This run uses the IHP SG13G2 PDK with a modified .lib file. The gates' delay, capacitance and power values were changed, so the results differ from those of the original IHP SG13G2. The other PDK files (.lef, .gds, wire RC) are unchanged.

## src/rtl/nibble_serial_adder.sv

```systemverilog
// Serial W-bit adder: one nibble per clock through a 4-bit ripple-carry core, carry kept in a flop.
// Latency: result and done appear NIBBLES+1 cycles after start; start is ignored while busy (no queueing).

module rca_fa4bit (
  input  logic [3:0] a,
  input  logic [3:0] b,
  input  logic       cin,
  output logic [3:0] sum,
  output logic       c3,
  output logic       cout
);
  logic [4:0] c;

  assign c[0] = cin;
  for (genvar i = 0; i < 4; i++) begin : g_fa
    assign sum[i]  = a[i] ^ b[i] ^ c[i];
    assign c[i+1]  = (a[i] & b[i]) | (c[i] & (a[i] ^ b[i]));
  end
  assign c3   = c[3];
  assign cout = c[4];
endmodule

module nibble_serial_adder #(
  parameter  int NIBBLES = 4,
  localparam int W       = 4 * NIBBLES
) (
  input  logic         clk,
  input  logic         rst_n,
  input  logic         start,
  input  logic [W-1:0] a,
  input  logic [W-1:0] b,
  input  logic         cin,
  output logic         busy,
  output logic         done,
  output logic [W-1:0] sum,
  output logic         cout
);
  localparam int CW = (NIBBLES > 2) ? $clog2(NIBBLES) : 1;
  localparam logic [CW-1:0] LAST = CW'(NIBBLES - 1);

  typedef enum logic [1:0] {IDLE, RUN, DONE} state_t;

  state_t         state_q, state_d;
  logic [W-1:0]   a_sh_q, a_sh_d;
  logic [W-1:0]   b_sh_q, b_sh_d;
  logic [W-1:0]   sum_sh_q, sum_sh_d;
  logic           carry_q, carry_d;
  logic [CW-1:0]  cnt_q, cnt_d;
  logic [W-1:0]   sum_q, sum_d;
  logic           cout_q, cout_d;

  logic [3:0]     s4;
  logic           c4;
  logic           c3_unused;
  logic [3:0]     sum_sh_unused;

  rca_fa4bit u_rca (
    .a    (a_sh_q[3:0]),
    .b    (b_sh_q[3:0]),
    .cin  (carry_q),
    .sum  (s4),
    .c3   (c3_unused),
    .cout (c4)
  );

  // The lowest nibble of the sum shifter falls off each shift and is never read.
  assign sum_sh_unused = sum_sh_q[3:0];

  always_comb begin
    state_d  = state_q;
    a_sh_d   = a_sh_q;
    b_sh_d   = b_sh_q;
    sum_sh_d = sum_sh_q;
    carry_d  = carry_q;
    cnt_d    = cnt_q;
    sum_d    = sum_q;
    cout_d   = cout_q;
    case (state_q)
      IDLE, DONE: begin
        if (start) begin
          a_sh_d  = a;
          b_sh_d  = b;
          carry_d = cin;
          cnt_d   = '0;
          state_d = RUN;
        end else begin
          state_d = IDLE;
        end
      end
      RUN: begin
        carry_d  = c4;
        a_sh_d   = {4'b0000, a_sh_q[W-1:4]};
        b_sh_d   = {4'b0000, b_sh_q[W-1:4]};
        sum_sh_d = {s4, sum_sh_q[W-1:4]};
        cnt_d    = cnt_q + CW'(1);
        if (cnt_q == LAST) begin
          sum_d   = {s4, sum_sh_q[W-1:4]};
          cout_d  = c4;
          state_d = DONE;
        end
      end
      default: state_d = IDLE;
    endcase
  end

  always_ff @(posedge clk) begin
    if (!rst_n) begin
      state_q  <= IDLE;
      a_sh_q   <= '0;
      b_sh_q   <= '0;
      sum_sh_q <= '0;
      carry_q  <= 1'b0;
      cnt_q    <= '0;
      sum_q    <= '0;
      cout_q   <= 1'b0;
    end else begin
      state_q  <= state_d;
      a_sh_q   <= a_sh_d;
      b_sh_q   <= b_sh_d;
      sum_sh_q <= sum_sh_d;
      carry_q  <= carry_d;
      cnt_q    <= cnt_d;
      sum_q    <= sum_d;
      cout_q   <= cout_d;
    end
  end

  assign busy = (state_q == RUN);
  assign done = (state_q == DONE);
  assign sum  = sum_q;
  assign cout = cout_q;
endmodule

```

## config.mk

```make
export PLATFORM = ihp-sg13g2
export DESIGN_NAME = nibble_serial_adder
export DESIGN_NICKNAME = d
export VERILOG_FILES = /design/src/rtl/nibble_serial_adder.sv
export SDC_FILE = /design/constraint.sdc
export NUM_CORES = 1
export LEC_CHECK = 0
export BUFFER_PORTS_ARGS = -buffer_cell sg13g2_buf_2
export CAP_MARGIN = 25
export CORE_AREA = 18 18 123 126
export CTS_BUF_LIST = sg13g2_buf_8
export CTS_CLUSTER_SIZE = 4
export DETAILED_ROUTE_END_ITERATION = 10
export DIE_AREA = 0 0 141 144
export GPL_ROUTABILITY_DRIVEN = 1
export GPL_TIMING_DRIVEN = 0
export LIB_FILES = /design/modified/sg13g2_stdcell_typ_1p20V_25C.lib
export PLACE_DENSITY = 0.91
export SLEW_MARGIN = 15
export SYNTH_ARGS = -nofsm -noshare
export SYNTH_HDL_FRONTEND = slang
export SYNTH_SLANG_ARGS = --single-unit
```

## constraint.sdc

```tcl
create_clock -name clk -period 1.7 [get_ports clk]
set_input_delay 0.34 -clock clk [delete_from_list [all_inputs] [get_ports clk]]
set_output_delay 0.34 -clock clk [all_outputs]
set_load 0.02 [all_outputs]
```

## ihp-sg13g2_excerpts/config.mk

```make
# From ihp-sg13g2/config.mk (excerpt)
# The design's config.mk overrides what is set with ?=.
export DONT_USE_CELLS += \
sg13g2_lgcp_1 \
sg13g2_sighold \
sg13g2_slgcp_1 \
sg13g2_dfrbp_2
export IO_PLACER_V ?= Metal2
export IO_PLACER_H ?= Metal3
export MIN_ROUTING_LAYER    ?= Metal2
export MAX_ROUTING_LAYER    ?= Metal5
```

## ihp-sg13g2_excerpts/tech.lef

```lef
# From ihp-sg13g2/lef/sg13g2_tech.lef (excerpt)
LAYER Metal1
  TYPE ROUTING ;
  DIRECTION HORIZONTAL ;
  PITCH 0.42 ;
  WIDTH 0.16 ;
END Metal1
LAYER Metal2
  TYPE ROUTING ;
  DIRECTION VERTICAL ;
  PITCH 0.48 ;
  WIDTH 0.20 ;
END Metal2
LAYER Metal3
  TYPE ROUTING ;
  DIRECTION HORIZONTAL ;
  PITCH 0.42 ;
  WIDTH 0.20 ;
END Metal3
LAYER Metal4
  TYPE ROUTING ;
  DIRECTION VERTICAL ;
  PITCH 0.48 ;
  WIDTH 0.20 ;
END Metal4
LAYER Metal5
  TYPE ROUTING ;
  DIRECTION HORIZONTAL ;
  PITCH 0.42 ;
  WIDTH 0.20 ;
END Metal5
# From ihp-sg13g2/lef/sg13g2_stdcell.lef (excerpt)
SITE CoreSite
  CLASS CORE ;
  SIZE 0.48 BY 3.78 ;
END CoreSite
```

## ihp-sg13g2_excerpts/setRC.tcl

```tcl
# From ihp-sg13g2/setRC.tcl (excerpt)
# kohm/um and pF/um, for estimates until the routed wires are extracted.
set_layer_rc -layer Metal2 -resistance 2.53519E-03 -capacitance 1.69121E-04
set_layer_rc -layer Metal3 -resistance 1.54329E-03 -capacitance 1.82832E-04
set_layer_rc -layer Metal4 -resistance 6.31424E-04 -capacitance 1.66454E-04
set_layer_rc -layer Metal5 -resistance 6.84051E-04 -capacitance 8.57431E-05
set_wire_rc -signal -resistance 2.07259E-03 -capacitance 1.73072E-04
set_wire_rc -clock -resistance 2.48603E-03 -capacitance 1.44812E-04
```

## ihp-sg13g2_excerpts/modified/cells.lib

```liberty
/* Modified .lib (not the original IHP SG13G2 values) */
/* Excerpt of the modified library that the flow read. It holds, for a selection of cell families,
   the type with the most instances after synthesis (run 1). It also covers part of the worst setup
   path after synthesis (run 1). Some of that path's arcs have their delay table, with only the
   index points near the path's slews and loads. Of an arc's conditions, only those that set its
   delay on the path are kept. Further tables are examples, with their first few index points only.
   Other cells, attributes and tables are omitted. */
/* /design/modified/sg13g2_stdcell_typ_1p20V_25C.lib (modified) */
library (sg13g2_stdcell_typ_1p20V_25C) {
  delay_model : table_lookup;
  capacitive_load_unit (1,pf);
  leakage_power_unit : "1pW";
  time_unit : "1ns";
  voltage_unit : "1V";
  nom_voltage : 1.2;
  power_lut_template (POWER_7x7ds1) {
    variable_1 : input_transition_time;
    variable_2 : total_output_net_capacitance;
  }
  lu_table_template (TIMING_DELAY_7x7ds1) {
    variable_1 : input_net_transition;
    variable_2 : total_output_net_capacitance;
  }
  power_lut_template (passive_POWER_7x1ds1) {
    variable_1 : input_transition_time;
  }
  cell (sg13g2_a22oi_1) {
    area : 10.8486;
    cell_leakage_power : 155.529;
    pin (Y) {
      direction : "output";
      function : "!((A1*A2)+(B1*B2))";
      timing () {
        related_pin : "A1";
        timing_sense : negative_unate;
        timing_type : combinational;
        cell_rise (TIMING_DELAY_7x7ds1) {
          index_1 ("0.0186, 0.0966, 0.174");
          index_2 ("0.001, 0.0234, 0.039");
          values ( \
            "0.0838167, 0.287602, 0.427399", \
            "0.127143, 0.339227, 0.479601", \
            "0.152908, 0.382197, 0.523827" \
          );
        }
      }
    }
    pin (A1) {
      direction : "input";
      capacitance : 0.00248289;
    }
    pin (A2) {
      direction : "input";
      capacitance : 0.00247655;
    }
    pin (B1) {
      direction : "input";
      capacitance : 0.0024303;
    }
    pin (B2) {
      direction : "input";
      capacitance : 0.00241231;
    }
  }
  cell (sg13g2_and2_1) {
    area : 9.072;
    cell_leakage_power : 107.336;
    pin (X) {
      direction : "output";
      function : "(A*B)";
      timing () {
        related_pin : "B";
        timing_sense : positive_unate;
        timing_type : combinational;
        cell_fall (TIMING_DELAY_7x7ds1) {
          index_1 ("0.0186, 0.0966");
          index_2 ("0.001, 0.0234, 0.039");
          values ( \
            "0.0817216, 0.156893, 0.203514", \
            "0.129497, 0.206173, 0.252985" \
          );
        }
      }
      internal_power () {
        related_pin : "B";
        rise_power (POWER_7x7ds1) {
          index_1 ("0.0186, 0.0966, 0.174");
          index_2 ("0.001, 0.0234");
          values ( \
            "0.0068338, 0.00718577", \
            "0.0066182, 0.00693328", \
            "0.00657892, 0.00684157" \
          );
        }
      }
    }
    pin (A) {
      direction : "input";
      capacitance : 0.00264426;
    }
    pin (B) {
      direction : "input";
      capacitance : 0.00263756;
    }
  }
  cell (sg13g2_buf_1) {
    area : 7.2576;
    cell_leakage_power : 141.206;
    pin (X) {
      direction : "output";
      function : "A";
      timing () {
        related_pin : "A";
        timing_sense : positive_unate;
        timing_type : combinational;
        cell_rise (TIMING_DELAY_7x7ds1) {
          index_1 ("0.0186, 0.0966");
          index_2 ("0.039, 0.0648, 0.108");
          values ( \
            "0.157302, 0.228511, 0.347459", \
            "0.190946, 0.262043, 0.381174" \
          );
        }
      }
    }
    pin (A) {
      direction : "input";
      capacitance : 0.00239919;
    }
  }
  cell (sg13g2_buf_2) {
    area : 9.072;
    pin (X) {
      direction : "output";
      function : "A";
      timing () {
        related_pin : "A";
        timing_sense : positive_unate;
        timing_type : combinational;
        cell_rise (TIMING_DELAY_7x7ds1) {
          index_1 ("0.0186, 0.0966, 0.174");
          index_2 ("0.001, 0.0468");
          values ( \
            "0.0555076, 0.12494", \
            "0.0925733, 0.163076", \
            "0.116556, 0.188525" \
          );
        }
      }
    }
    pin (A) {
      direction : "input";
      capacitance : 0.00277642;
    }
  }
  cell (sg13g2_dfrbpq_1) {
    area : 48.9888;
    cell_leakage_power : 689.197;
    pin (Q) {
      direction : "output";
      function : "IQ";
      timing () {
        related_pin : "CLK";
        timing_sense : non_unate;
        timing_type : rising_edge;
        cell_rise (TIMING_DELAY_7x7ds1) {
          index_1 ("0.0186, 0.0966");
          index_2 ("0.001, 0.0234");
          values ( \
            "0.192264, 0.272514", \
            "0.238476, 0.319433" \
          );
        }
      }
    }
    pin (CLK) {
      direction : "input";
      capacitance : 0.00307434;
      internal_power () {
        rise_power (passive_POWER_7x1ds1) {
          index_1 ("0.0186, 0.0966");
          values ( \
            "0.0118201, 0.0114067" \
          );
        }
      }
    }
    pin (D) {
      direction : "input";
      capacitance : 0.00157578;
    }
    pin (RESET_B) {
      direction : "input";
      capacitance : 0.00564619;
    }
    ff (IQ,IQN) {
      clear : "RESET_B'";
      clocked_on : "CLK";
      next_state : "D";
    }
  }
  cell (sg13g2_inv_1) {
    area : 5.4432;
    cell_leakage_power : 87.5744;
    pin (Y) {
      direction : "output";
      function : "!(A)";
      timing () {
        related_pin : "A";
        timing_sense : negative_unate;
        timing_type : combinational;
        cell_rise (TIMING_DELAY_7x7ds1) {
          index_1 ("0.0186, 0.0966, 0.174");
          index_2 ("0.001, 0.0234");
          values ( \
            "0.0215929, 0.0891417", \
            "0.0418251, 0.133748", \
            "0.0519323, 0.169082" \
          );
        }
      }
    }
    pin (A) {
      direction : "input";
      capacitance : 0.00255203;
    }
  }
  cell (sg13g2_mux2_1) {
    area : 18.144;
    cell_leakage_power : 197.071;
    pin (X) {
      direction : "output";
      function : "(!S*A0)+(S*A1)";
      timing () {
        related_pin : "A1";
        timing_sense : positive_unate;
        timing_type : combinational;
        cell_fall (TIMING_DELAY_7x7ds1) {
          index_1 ("0.0186, 0.0966");
          index_2 ("0.001, 0.0234, 0.039");
          values ( \
            "0.117362, 0.207839, 0.253235", \
            "0.155697, 0.247369, 0.293" \
          );
        }
      }
      internal_power () {
        related_pin : "S";
        rise_power (POWER_7x7ds1) {
          index_1 ("0.0186, 0.0966, 0.174");
          index_2 ("0.001, 0.0234, 0.039");
          values ( \
            "0.00934907, 0.00974109, 0.00976942", \
            "0.00925499, 0.00962713, 0.00968728", \
            "0.00922286, 0.00952207, 0.00958552" \
          );
        }
      }
    }
    pin (A0) {
      direction : "input";
      capacitance : 0.00255811;
    }
    pin (A1) {
      direction : "input";
      capacitance : 0.00265384;
    }
    pin (S) {
      direction : "input";
      capacitance : 0.00464629;
    }
  }
  cell (sg13g2_mux2_2) {
    area : 19.9584;
    pin (X) {
      direction : "output";
      function : "(!S*A0)+(S*A1)";
      timing () {
        related_pin : "S";
        timing_sense : negative_unate;
        timing_type : combinational;
        when : "(A0 * !A1)";
        cell_fall (TIMING_DELAY_7x7ds1) {
          index_1 ("0.174, 0.3294");
          index_2 ("0.001, 0.0468");
          values ( \
            "0.259695, 0.354864", \
            "0.296772, 0.391888" \
          );
        }
      }
    }
    pin (A0) {
      direction : "input";
      capacitance : 0.00255031;
    }
    pin (A1) {
      direction : "input";
      capacitance : 0.00264525;
    }
    pin (S) {
      direction : "input";
      capacitance : 0.00463881;
    }
  }
  cell (sg13g2_nand2_1) {
    area : 7.2576;
    cell_leakage_power : 86.9328;
    pin (Y) {
      direction : "output";
      function : "!(A*B)";
      timing () {
        related_pin : "A";
        timing_sense : negative_unate;
        timing_type : combinational;
        cell_rise (TIMING_DELAY_7x7ds1) {
          index_1 ("0.0186, 0.0966, 0.174");
          index_2 ("0.001, 0.0234");
          values ( \
            "0.0356673, 0.136371", \
            "0.0686178, 0.203335", \
            "0.0850615, 0.256394" \
          );
        }
      }
    }
    pin (A) {
      direction : "input";
      capacitance : 0.00227988;
    }
    pin (B) {
      direction : "input";
      capacitance : 0.00235271;
    }
  }
  cell (sg13g2_nor2b_1) {
    area : 9.072;
    cell_leakage_power : 136.771;
    pin (Y) {
      direction : "output";
      function : "!(A+!B_N)";
      timing () {
        related_pin : "B_N";
        timing_sense : positive_unate;
        timing_type : combinational;
        cell_rise (TIMING_DELAY_7x7ds1) {
          index_1 ("0.0186, 0.0966");
          index_2 ("0.001, 0.0234");
          values ( \
            "0.0754851, 0.213359", \
            "0.1107, 0.248834" \
          );
        }
      }
    }
    pin (A) {
      direction : "input";
      capacitance : 0.00236802;
    }
    pin (B_N) {
      direction : "input";
      capacitance : 0.0018354;
    }
  }
  cell (sg13g2_o21ai_1) {
    area : 9.072;
    cell_leakage_power : 206.423;
    pin (Y) {
      direction : "output";
      function : "!((A1+A2)*B1)";
      timing () {
        related_pin : "A1";
        timing_sense : negative_unate;
        timing_type : combinational;
        cell_rise (TIMING_DELAY_7x7ds1) {
          index_1 ("0.0186, 0.0966, 0.174");
          index_2 ("0.001, 0.0234");
          values ( \
            "0.090236, 0.301896", \
            "0.12872, 0.345643", \
            "0.153743, 0.383083" \
          );
        }
      }
    }
    pin (A1) {
      direction : "input";
      capacitance : 0.00333783;
    }
    pin (A2) {
      direction : "input";
      capacitance : 0.00330719;
    }
    pin (B1) {
      direction : "input";
      capacitance : 0.00317753;
    }
  }
  cell (sg13g2_or3_1) {
    area : 12.7008;
    cell_leakage_power : 110.95;
    pin (X) {
      direction : "output";
      function : "(A+B+C)";
      timing () {
        related_pin : "A";
        timing_sense : positive_unate;
        timing_type : combinational;
        cell_rise (TIMING_DELAY_7x7ds1) {
          index_1 ("0.0186, 0.0966, 0.174");
          index_2 ("0.001, 0.0234");
          values ( \
            "0.111683, 0.228701", \
            "0.182415, 0.300115", \
            "0.230503, 0.350093" \
          );
        }
      }
    }
    pin (A) {
      direction : "input";
      capacitance : 0.00280177;
    }
    pin (B) {
      direction : "input";
      capacitance : 0.00272984;
    }
    pin (C) {
      direction : "input";
      capacitance : 0.00259533;
    }
  }
  cell (sg13g2_tiehi) {
    area : 7.2576;
    cell_leakage_power : 95.8091;
    pin (L_HI) {
      direction : "output";
      function : "1";
    }
  }
  cell (sg13g2_xnor2_1) {
    area : 14.5152;
    cell_leakage_power : 305.784;
    pin (Y) {
      direction : "output";
      function : "!(A^B)";
      timing () {
        related_pin : "A";
        timing_sense : non_unate;
        timing_type : combinational;
        cell_rise (TIMING_DELAY_7x7ds1) {
          index_1 ("0.0186, 0.0966");
          index_2 ("0.001, 0.0234");
          values ( \
            "0.0565719, 0.193872", \
            "0.0852153, 0.227326" \
          );
        }
      }
    }
    pin (A) {
      direction : "input";
      capacitance : 0.00567801;
    }
    pin (B) {
      direction : "input";
      capacitance : 0.00513919;
    }
  }
}
```

# results with the modified .lib
Cells and area after synthesis (run 1), for the excerpt's cell types
{"cell_type": "mux2_1", "count": 67, "total_area_um2": 1215.6}
{"cell_type": "dfrbpq_1", "count": 66, "total_area_um2": 3233.3}
{"cell_type": "and2_1", "count": 50, "total_area_um2": 453.6}
{"cell_type": "nor2b_1", "count": 15, "total_area_um2": 136.1}
{"cell_type": "buf_1", "count": 14, "total_area_um2": 101.6}
{"cell_type": "a22oi_1", "count": 11, "total_area_um2": 119.3}
{"cell_type": "o21ai_1", "count": 8, "total_area_um2": 72.6}
{"cell_type": "nand2_1", "count": 8, "total_area_um2": 58.1}
{"cell_type": "xnor2_1", "count": 6, "total_area_um2": 87.1}
{"cell_type": "buf_2", "count": 3, "total_area_um2": 27.2}
{"cell_type": "inv_1", "count": 3, "total_area_um2": 16.3}
{"cell_type": "or3_1", "count": 2, "total_area_um2": 25.4}
{"cell_type": "mux2_2", "count": 1, "total_area_um2": 20.0}
{"cell_type": "tiehi", "count": 1, "total_area_um2": 7.3}
{"cell_type": "types not in the excerpt (14)", "count": 36, "total_area_um2": 373.8}
{"cell_type": "all cells", "count": 291, "total_area_um2": 5947.2}

Cell delays on the worst setup path before layout (run 1)
OpenSTA, ideal clock, no wires.
{"block": "synth_path_start", "kind": "in2reg", "port_arrival_ns": 0.3400}
{"cell_type": "nor2b_1", "arc": "B_N -> Y", "edge_in_out": "rise -> rise", "in_slew_ns": 0.0000, "fanout": 1, "load_cap_pF": 0.0028, "arc_delay_ns": 0.0783, "out_arrival_ns": 0.4183}
{"cell_type": "buf_2", "arc": "A -> X", "edge_in_out": "rise -> rise", "in_slew_ns": 0.0522, "fanout": 9, "load_cap_pF": 0.0354, "arc_delay_ns": 0.1239, "out_arrival_ns": 0.5422}
{"cell_type": "buf_1", "arc": "A -> X", "edge_in_out": "rise -> rise", "in_slew_ns": 0.0816, "fanout": 10, "load_cap_pF": 0.0469, "arc_delay_ns": 0.2062, "out_arrival_ns": 0.7484}
{"cell_type": "mux2_2", "arc": "S -> X", "edge_in_out": "rise -> fall", "in_slew_ns": 0.1965, "fanout": 1, "load_cap_pF": 0.0026, "arc_delay_ns": 0.2684, "out_arrival_ns": 1.0169}
{"cell_type": "mux2_1", "arc": "A1 -> X", "edge_in_out": "fall -> fall", "in_slew_ns": 0.0444, "fanout": 1, "load_cap_pF": 0.0026, "arc_delay_ns": 0.1365, "out_arrival_ns": 1.1534}
{"cell_type": "and2_1", "arc": "B -> X", "edge_in_out": "fall -> fall", "in_slew_ns": 0.0419, "fanout": 1, "load_cap_pF": 0.0016, "arc_delay_ns": 0.0980, "out_arrival_ns": 1.2513}
{"block": "synth_capture", "t_arrival_ns": 1.2513, "required_ns": 1.5530, "setup_slack_ns": 0.3016}

# results with the modified .lib
==> flow_results.org, run 1 <==
** Synth
- For this run, the number of Yosys warnings is 1.
- By area the synthesized netlist is led by dfrbpq_1, mux2_1, and2_1.
- The average instance in the mapped netlist occupies 20.44 µm².
- Cell type contributing the most total cell area after synthesis :: dfrbpq_1
- Post-synthesis sequential element count :: 66
- Area fraction of the dominant cell type after synthesis :: 54.37%
- Number of unique standard cell types used by synthesis :: 28
- Synthesis produced a netlist whose cell count is 291.
- Of the synthesized area, sequential elements account for 54.37%.
- Post-synthesis instance area :: 5948 µm²

** STA
- Setup repair after global routing left no endpoint under its margin.
- Post-route minimum period :: 1.639 ns
- Setup TNS :: 0 ns
- Final setup skew :: 0.002724 ns
- Transition time at the pin with the least slew margin :: 0.2651 ns
- Worst slew slack as a fraction of its limit :: 89.43%
- Setup-violating endpoint count in the final report :: 0
- The final count of hold timing violations was 0.
- Derived from the worst setup path, the maximum achievable clock frequency is 610.1 MHz.
- Portion of the clock cycle consumed by the worst path in the final layout :: 96.42%
- Pins over their fanout limit :: 1
- The total count of max-transition violations in the final report is 0.

** Cells and area
- Across the whole layout, storage elements account for 3233 µm².
- Most common cell after layout, fill and taps aside :: mux2_1
- Core utilization of the finished layout :: 67.96%
- In the final layout, the share of cells above drive strength 1 is 18.74%.
- The multi-input combinational cells in the finished layout cover a total of 2547 µm².
- Excluding fillers, the count of instances in the completed layout stands at 459.
- In the layout the commonest cells are mux2_1, dfrbpq_1, tiehi.
- After filler insertion, the fill cell instance count of the layout stands at 512.
- After the last flow step, the layout net total stands at 483.
- Relative to the synthesized area, the layout overhead comes to 26.54%.
- Antenna diodes :: 0

** Worst setup path
- The worst register-to-register path has a setup slack of 0.06 ns.
- Nature of the critical path endpoint :: flip-flop
- The startpoint identified for the worst register-to-register timing path is state_q[1].
- The critical path is of the flip-flop to flip-flop type.
- Worst R2R End :: sum[13]
- For the worst setup path, the data required time is 1.77 ns.
- Crit Path Max Fanout :: 8
- The worst setup path is launched from a flip-flop.
- Data arrival time of the critical path :: 1.71 ns
- Counting cells, the worst reg-to-reg path comes to 9.

** Place
- Routability-driven placement finished with a final weighted congestion of 0.4783.
- Total placed cells including tap cells :: 428
- After legalization and detailed placement, the total HPWL measured 8671 µm.
- Number of port buffers :: 54

** Routing
- 1st-iter DRT viols :: 97
- Vias after detailed routing :: 2499
- Antenna Nets Post-Route :: 0
- After detailed routing, the total wire length is 11340 µm.
- The first detailed-routing pass took 4 iterations.
- After detailed routing, the number of vias per cell comes to 5.444.
- In the routed design, unresolved DRC markers number 0.
- Wire per inst :: 24.71 µm

** Global routing
- Number of global-route vias before repair :: 2567
- Maximum number of pins on one net before global-route repair :: 17
- Global routing finished with a remaining overflow of 0.
- Antenna violations before repair :: 0
- The first global-routing pass estimated 17880 µm of wire.
- Across every metal layer, demand over resource in global routing totals 8.129%.

** Die
- FP Rows :: 28
- IO Count :: 55
- The core region is 11080 µm².
- The die covers 20300 µm².
- Tap Cells :: 0
- The die is 141 µm wide.
- The floorplan step set the die height to 144 µm.
- The initial utilization of the core area, before any placement, comes to 53.70%.

** Clock tree
- Number of buffers added for setup after CTS :: 0
- The H-tree was split into 4 levels.
- In this run the deepest clock path goes through 2 buffers.
- The later pin in the worst-skew pair is clocked with a latency of 0.23 ns.
- After clock tree synthesis, the flow added hold-fix buffers numbering 0.
- TritonCTS built the clock tree.
- Clock-pin transition on the worst setup and hold timing paths :: 0.03 ns
- Total number of clock tree sinks :: 66
- CTS Buf Count :: 17
- CTS Root Buffer Type :: buf_8

** Hold path
- HP Class :: primary input to flip-flop
- Min-delay src :: start
- Along the worst hold path, the cell count comes to 4.
- The path with the worst hold slack has its endpoint at cnt_q[1].

** Flow run
- Max cap viols :: 0

** Power and ir drop
- Power density over the cells :: 545.0 nW/µm²
- Leakage power summed over all cells :: 0.4077 µW
- VDD sags by at most 6002 µV.

** Status
- The run finished, with violations left.
- Violations in the final reports :: fanout limit
-- flip-flops by register name, indices dropped and copies added, names as in the netlist --
signal / count
sum_sh_q: 12
carry_q: 1
a_sh_q: 16
sum: 16
cnt_q: 2
b_sh_q: 16
state_q: 2
cout: 1
-- layer usage --
| metal | up-vias | wire length, µm | global-route usage (%) |
|---|---|---|---|
| Metal3 | 73 | 4267 | 11.07 |
| Metal4 | 0 | 485 | 0.4457 |
| Metal1 | 1312 | - | - |
| Metal2 | 1114 | 6591 | 22.24 |
| Metal5 | - | 0 | 0 |
-- how the worst max path moves through the flow --
stage                          start        end  slack (ns)  cells past startpoint
after floorplan                start  a_sh_q[0]        0.30                      6
after global placement         start  a_sh_q[0]        0.12                      7
after detailed placement       start  a_sh_q[8]       -0.16                      9
after CTS                 state_q[0]  a_sh_q[8]        0.01                      8
after global routing      state_q[1]    sum[13]       0.008                      9
final                     state_q[1]    sum[13]        0.06                      9
-- synth_stat cells --
master and number:
tiehi 1, xor2_1 3, xnor2_1 6, nand2b_1 2, or2_1 2, nor3_1 2, buf_4 1, a22oi_1 11
nand2_1 8, nand4_1 4, and2_1 50, mux2_2 1, nand2_2 1, buf_2 3, buf_1 14, nor2_2 2
o21ai_1 8, nand3_1 3, a21oi_2 2, dfrbpq_1 66, nor2b_1 15, a221oi_1 1, nor2_1 5, inv_1 3
mux2_1 67, a21oi_1 7, or3_1 2, or4_1 1
-- area by class of cell --
cell class                      count  share of cell area (%)
Tie cell                           66                   6.365
Buffer                             18                   1.905
Clock buffer                       17                   5.328
Clock inverter                     14                   1.013
Multi-Input combinational cell    203                   33.85
Sequential cell                    66                   42.96
Timing Repair Buffer               72                   8.365
Inverter                            3                  0.2170
-- where the power goes --
| group | internal (µW) | switching [µW] |
|---|---|---|
| Clock | 932 | 470 |
| Combinational | 185 | 145 |
| Sequential | 2340 | 32.3 |
| Total | 3450 | 647 |
-- metrics by stage --
stage	cell area (µm²)	hold slack (ns)	power [µW]	setup slack, ns
5_1_grt	7526	0.3496	4220	0.008121
2_1_floorplan	6419	0.3591	2606	0.3016
4_1_cts	7519	0.3367	4110	0.01086
3_5_place_dp	7040	0.3812	2709	-0.1586
6_report	7526	0.3497	4102	0.06088
3_3_place_gp	6909	0.3721	2680	0.1225
-- worst max-delay path, stage by stage (launching register included) --
cell and delay, ns:
dfrbpq_1 0.27, nand2b_1 0.16, buf_2 0.13, or2_1 0.17, buf_2 0.14, buf_4 0.12, buf_2 0.13, nand2_1 0.14
o21ai_1 0.08, and2_1 0.15
-- kinds of logic after synthesis --
kind of cell	after synthesis	synth area share [%]
and+or+nand+nor	97	14.83
muxes	68	20.78
DFF	66	54.37
AOI/OAI and AO/OA	29	5.027
buffers and inverters	21	2.685
xor gates and xnor gates	9	2.197
other	1	0.1220
-- what timing repair did --
action / in CTS / in global routing
endpoints found under the hold margin: 0 / 0
endpoints found under the setup margin: 1 / 17
gates resized for setup: 1 / 4
Power figures use the tool's default switching activity.
==> run 2: changes to the inputs <==
--- a/config.mk
+++ b/config.mk
@@ -15,6 +15,7 @@
 export GPL_ROUTABILITY_DRIVEN = 1
 export GPL_TIMING_DRIVEN = 0
 export LIB_FILES = /design/modified/sg13g2_stdcell_typ_1p20V_25C.lib
+export MAX_ROUTING_LAYER = Metal4
 export PLACE_DENSITY = 0.91
 export SLEW_MARGIN = 15
 export SYNTH_ARGS = -nofsm -noshare
# results with the modified .lib
==> run 2 against run 1 <==
  * Routed wire length down 0.42%
  * Largest power group unchanged
  * Combinational power about the same
  * Count of clock-buffer cells in the layout unchanged
  * Largest cell class unchanged
  * Final area unchanged
  * Clock skew barely moved
  * The run still ends with fanout limit unresolved
==> flow_results.org, run 2 (synthesis gave the netlist of run 1 again) <==
** Status
- Status :: complete, but fails checks
- The checks that failed: fanout limit.

** Routing
- In this run, the number of DRC markers left after iteration 0 of detailed routing was 105.
- Dividing the detail-routed via count by the number of cells gives 5.449.
- Final routed DRC violation total :: 0
- For this block, the routed nets add up to 11300 µm of wire.
- Wire per inst :: 24.61 µm
- For this run, the detailed router's first-pass iteration total came to 4.
- Antenna Nets Post-Route :: 0
- Vias after detailed routing :: 2501

** Clock tree
- The tree is rooted in a buf_8.
- The clock net in this run drives a total of 66 sinks.
- CTS built an H-tree with a depth of 4.
- The number of hold buffers added after CTS was 0.
- Number of buffers added for setup after CTS :: 0
- For the worst-skew pair, the clock arrives at the later sink with an insertion delay of 0.23 ns.
- Buffer depth of the longest clock path :: 2
- CTS Buf Count :: 17
- Clock tree from TritonCTS :: built
- After clock tree synthesis, the clock-pin slew on the worst setup and hold paths is 0.03 ns.
- Post-CTS Resized :: 1

** Hold path
- Sink of the worst hold path :: cnt_q[1]
- The startpoint identified for the worst hold timing path is start.
- Number of cells on the worst hold path :: 4
- The min-delay analysis places its worst path in the category primary input to flip-flop.

** Power and ir drop
- Share of power burned in registers :: 57.9%
- Combinational cell fraction of total power :: 8.0%
- Switching fraction of total power :: 15.64%
- Switching pwr :: 640.5 µW
- Leakage power summed over all cells :: 0.4077 µW
- Worst IR Drop VDD :: 6026 µV
- The internal portion of the total power is 3455 µW.
- Power spread over the standard cell area amounts to 544.2 nW/µm².
- The design draws 4096 µW.
- Of the total power, the clock network draws 34.1%.

** Global routing
- Overall Global Routing Usage :: 11.27%
- Congestion Overflow GR :: 0
- First-pass GRT wire length :: 17970 µm
- Maximum number of pins on one net before global-route repair :: 17
- The number of global-route vias before repair was 2588.
- The number of antenna violations at the first check in global routing was 0.

** STA
- Adding up every negative setup slack in the final design gives 0 ns.
- Setup repair after global routing left no endpoint under its margin.
- Pins over their fanout limit :: 1
- Worst slew slack as a fraction of its limit :: 89.82%
- Final Hold Vio Count :: 0
- The worst path uses 94.30% of the clock period.
- Post-route minimum period :: 1.603 ns
- Final setup skew :: 0.002522 ns
- Setup-violating endpoint count in the final report :: 0
- Transition time at the pin with the least slew margin :: 0.2552 ns
- The total count of max-transition violations in the final report was 0.
- Max Clk Rate :: 623.8 MHz

** Die
- Die Area :: 20300 µm²
- From left edge to right edge, the die measures 141 µm.
- 55 I/O pins were placed.
- In this run the vertical extent of the chip is 144 µm.
- The region available for standard cell placement spans 11080 µm².
- For this floorplan the total number of well-tap instances is 0.
- For this configuration, the core starts out at a cell density of 53.70%.
- The initialized floorplan defines 28 standard-cell rows.

** Cells and area
- In the layout the commonest cells are mux2_1, dfrbpq_1, tiehi.
- Fraction of layout instances using a drive strength above 1 :: 18.74%
- Antenna diodes :: 0
- For this run, the post-layout net count is 483.
- Cells fill 67.96% of the core in the end.
- Most common cell after layout, fill and taps aside :: mux2_1
- The area growth from synthesis to layout is 26.54%.
- The filler cells instantiated in the layout total 512.

** Worst setup path
- Crit Path Class :: flip-flop to flip-flop
- Category of the worst setup path launch point :: flip-flop
- STA puts the critical path data required time at 1.78 ns.
- Reg-to-Reg Start :: state_q[1]
- Crit Path Max Fanout :: 8
- The number of cells on the worst reg-to-reg path is 9.
- Nature of the critical path endpoint :: flip-flop
- Reg-to-reg slack, setup :: 0.1 ns
- The worst register-to-register path ends at sum[13].
- Data on the critical path arrives at its endpoint at 1.68 ns.

** Place
- Number of port buffers :: 54
- After legalization and detailed placement, the total HPWL measured 8671 µm.
- GPL Wtd Cong :: 0.5909

** Flow run
- Max cap viols :: 0
[run 2: cell counts in the layout (fill, tap and decap cells not counted)]
No cell type changed its count.
[run 2: final cells by class]
class,instances,area [µm²],area share (%)
Clock inverter,14,76.20,1.013
Sequential cell,66,3233,42.96
Tie cell,66,479.0,6.365
Inverter,3,16.33,0.2170
Clock buffer,17,401.0,5.328
Timing Repair Buffer,72,629.6,8.365
Multi-Input combinational cell,203,2547,33.85
Buffer,18,143.3,1.905
[run 2: routing by layer]
metal   part of all wire (%)  GRT usage, %  wire [µm]  vias up
Metal2                    57         22.31       6394     1088
Metal3                    37         11.09       4220      101
Metal4                   6.0        0.4457        681        0
Metal5                     0             -          0        -
Metal1                     -             -          -     1312
[run 2: how the worst max path moves through the flow]
stage	slack, ns	cells after the start	end	startpoint
after floorplan	0.30	6	a_sh_q[0]	start
after global placement	0.12	7	a_sh_q[0]	start
after detailed placement	-0.16	9	a_sh_q[8]	start
after CTS	0.01	8	a_sh_q[8]	state_q[0]
after global routing	0.004	9	sum[13]	state_q[1]
final	0.1	9	sum[13]	state_q[1]
[run 2: through the flow]
step           instances  setup slack [ns]  hold WS [ns]  area, µm²
2_1_floorplan        356            0.3016        0.3591       6419
3_3_place_gp         410            0.1225        0.3721       6909
4_1_cts              459           0.01086        0.3367       7519
5_1_grt              459          0.003652        0.3491       7526
6_report             459           0.09687        0.3504       7526
3_5_place_dp         428           -0.1586        0.3812       7040
[run 2: worst max-delay path, cell delays in order (launching register included)]
cell and delay, ns:
dfrbpq_1 0.26, nand2b_1 0.15, buf_2 0.13, or2_1 0.17
buf_2 0.14, buf_4 0.12, buf_2 0.13, nand2_1 0.14
o21ai_1 0.08, and2_1 0.15
[run 2: power groups by stage]
stage / Combinational (µW) / Sequential [µW] / Clock [µW]
finish: 328 / 2370 / 1400
CTS: 323 / 2370 / 1420
floorplan: 228 / 2380 / 0
global placement: 293 / 2390 / 0
detailed placement: 319 / 2390 / 0
global route: 359 / 2380 / 1490
==> run 3: changes to the inputs <==
--- a/config.mk
+++ b/config.mk
@@ -7,16 +7,17 @@
 export LEC_CHECK = 0
 export BUFFER_PORTS_ARGS = -buffer_cell sg13g2_buf_2
 export CAP_MARGIN = 25
-export CORE_AREA = 18 18 123 126
+export CORE_AREA = 18 18 121 124
 export CTS_BUF_LIST = sg13g2_buf_8
+export CTS_CLUSTER_DIAMETER = 100
 export CTS_CLUSTER_SIZE = 4
 export DETAILED_ROUTE_END_ITERATION = 10
-export DIE_AREA = 0 0 141 144
+export DIE_AREA = 0 0 139 142
 export GPL_ROUTABILITY_DRIVEN = 1
 export GPL_TIMING_DRIVEN = 0
 export LIB_FILES = /design/modified/sg13g2_stdcell_typ_1p20V_25C.lib
 export MAX_ROUTING_LAYER = Metal4
-export PLACE_DENSITY = 0.91
+export PLACE_DENSITY = 0.94
 export SLEW_MARGIN = 15
 export SYNTH_ARGS = -nofsm -noshare
 export SYNTH_HDL_FRONTEND = slang
# results with the modified .lib
==> run 3 against run 2 <==
  * The flow still finishes with violations (fanout limit)
  * Maximum frequency increased by 1.3%
  * Sequential share of layout area unchanged
  * Non-clock buffer count unchanged
  * Via count decreased by 2.6%
  * Worst setup slack improved by 0.020 ns
  * Critical path depth decreased by 1
  * Combinational power about the same
==> flow_results.org, run 3 (synthesis gave the netlist of run 1 again) <==
** Status
- The final reports fail on fanout limit.
- The run finished, with violations left.

** Worst setup path
- Counting cells, the worst reg-to-reg path comes to 8.
- Worst path cell trace :: nor2b_1 -> buf_2 -> buf_1 -> buf_1 -> buf_2 -> mux2_1 -> mux2_1 -> and2_1
- The critical path ends at a_sh_q[8].
- Levels on crit path :: 8
- Crit Path Class :: flip-flop to flip-flop
- STA classifies the critical path endpoint as a flip-flop.
- Worst R2R End :: a_sh_q[8]
- In this run the register-to-register setup slack is 0.12 ns.
- At the worst endpoint, the required time is 1.78 ns.
- Slowest Stage Delay on Critical Path :: 0.24 ns
- Data arrival time of the critical path :: 1.66 ns
- In this run the worst path has a maximum fanout of 8.
- The number of buffers and inverters on the critical path is 4.
- Reg-to-Reg Start :: state_q[0]
- STA classifies the critical path startpoint as a flip-flop.
- The kind of cell with the highest combined delay along the critical path is buffers and inverters.
- Crit-path slowest cell :: dfrbpq_1
- The most critical setup path has its startpoint at state_q[0].

** Global routing
- The number of global-route vias before repair was 2596.
- Maximum number of pins on one net before global-route repair :: 17
- In the global route stage, overall resource usage came out at 11.74%.
- For this run the aggregate overflow at the end of global routing stands at 0.
- The number of antenna violations at the first check in global routing was 0.
- First-pass GRT wire length :: 17780 µm

** Cells and area
- The finished cells cover 7526 µm².
- In the final layout, the share of cells above drive strength 1 is 18.74%.
- Antenna diodes :: 0
- From synthesis to final layout, the design area changed by 26.54%.
- Core utilization of the finished layout :: 71.79%
- The top cell types in the final layout, fill and taps aside, are mux2_1, dfrbpq_1, tiehi.
- Most common cell after layout, fill and taps aside :: mux2_1
- Total number of nets in the final design :: 483

** Routing
- Antenna Nets Post-Route :: 0
- 1st-iter DRT viols :: 170
- In the routed layout, each cell is associated on average with a via count of 5.309.
- In the routed design, unresolved DRC markers number 0.
- Wire per inst :: 24.46 µm
- The final route contains 2437 vias.
- Pre-antenna DRT Iters :: 4
- The routed design has 11230 µm of wire.

** Flow run
- Max cap viols :: 0

** Clock tree
- CTS built an H-tree with a depth of 4.
- Count of hold buffers inserted by post-cts repair :: 0
- CTS Root Buffer Type :: buf_8
- The longest clock path from root to sink contains 2 buffers.
- TritonCTS built the clock tree.
- CTS Buf Count :: 17
- Number of buffers added for setup after CTS :: 0
- Total number of clock tree sinks :: 66
- Clock-pin transition on the worst setup and hold timing paths :: 0.03 ns
- Clock insertion delay at the later pin of the skew report :: 0.23 ns

** Power and ir drop
- Worst IR Drop VDD :: 3820 µV
- Dividing total power by cell area gives a power density of 545.7 nW/µm².
- Summed over all cells, the static leakage comes to 0.3541 µW.

** STA
- Pins over their fanout limit :: 1
- Max Clk Rate :: 631.6 MHz
- Transition time at the pin with the least slew margin :: 0.2422 ns
- Unrepaired setup endpoints after global routing :: false
- Final setup skew :: 0.003679 ns
- Portion of the clock cycle consumed by the worst path in the final layout :: 93.13%
- The final count of hold timing violations came to 0.
- Setup-violating endpoint count in the final report :: 0
- Final hold analysis gives a worst-case slack of 0.3606 ns.
- Final Slew Violations :: 0
- Post-route minimum period :: 1.583 ns
- Headroom to the max-slew limit came out at 90.34%.
- Summed over all failing endpoints, the final setup total negative slack is 0 ns.

** Hold path
- The min-delay analysis places its worst path in the category primary input to flip-flop.

** Die
- IO Count :: 55
- Initial core utilization :: 56.73%
- Core Box Area :: 10480 µm²
- The floorplan step defined a die boundary enclosing 19740 µm².
- For this floorplan the total number of well-tap instances is 0.
- Width of the die :: 139 µm
- The initialized floorplan defines 27 standard-cell rows.
- The floorplan step set the die height to 142 µm.

** Place
- After legalization and detailed placement, the total HPWL measured 8743 µm.
- GPL Wtd Cong :: 0.6044
- The placed instances occupy a cell area of 7040 µm².
- Number of port buffers :: 54
[run 3: cell counts in the layout (fill, tap and decap cells not counted)]
No cell type changed its count.
[run 3: worst min-delay path by stage]
stage,depth (start not counted),startpoint,end
global route,3,a[13],a_sh_q[13]
CTS,3,b[14],b_sh_q[14]
floorplan,2,a_sh_q[13],a_sh_q[13]
detailed placement,2,b_sh_q[13],b_sh_q[13]
finish,3,b[15],b_sh_q[15]
global placement,2,b_sh_q[14],b_sh_q[14]
[run 3: layer usage]
layer | routed length, µm | global-route usage [%]
Metal2 | 6324 | 23.07
Metal3 | 4438 | 11.83
Metal4 | 464 | 0.2914
Metal5 | 0 | -
[run 3: where the power goes]
part           internal (µW)  switching, µW
registers               2340           32.7
clock network            932            474
logic                    185            145
total                   3460            652
[run 3: tightest hold or removal path: stages]
cell	delay, ns
buf_2	0.05
a22oi_1	0.10
nor2b_1	0.05
[run 3: layout make-up]
cell class | instances | area [µm²]
Sequential cell | 66 | 3233
Fill cell | 435 | 2957
Multi-Input combinational cell | 203 | 2547
Timing Repair Buffer | 72 | 629.6
Tie cell | 66 | 479.0
Clock buffer | 17 | 401.0
Buffer | 18 | 143.3
Clock inverter | 14 | 76.20
Inverter | 3 | 16.33
[run 3: timing repair]
action                                  in CTS  in global routing
endpoints found under the hold margin        0                  0
resized for setup                            0                  5
endpoints found under the setup margin       0                 24
[run 3: metrics by stage]
step           std cells  power (µW)  worst slack, ns
2_1_floorplan        356        2606           0.3016
5_1_grt              459        4235          0.01703
3_3_place_gp         410        2680           0.1260
6_report             459        4107           0.1168
4_1_cts              459        4112          0.04930
3_5_place_dp         428        2710          -0.1388
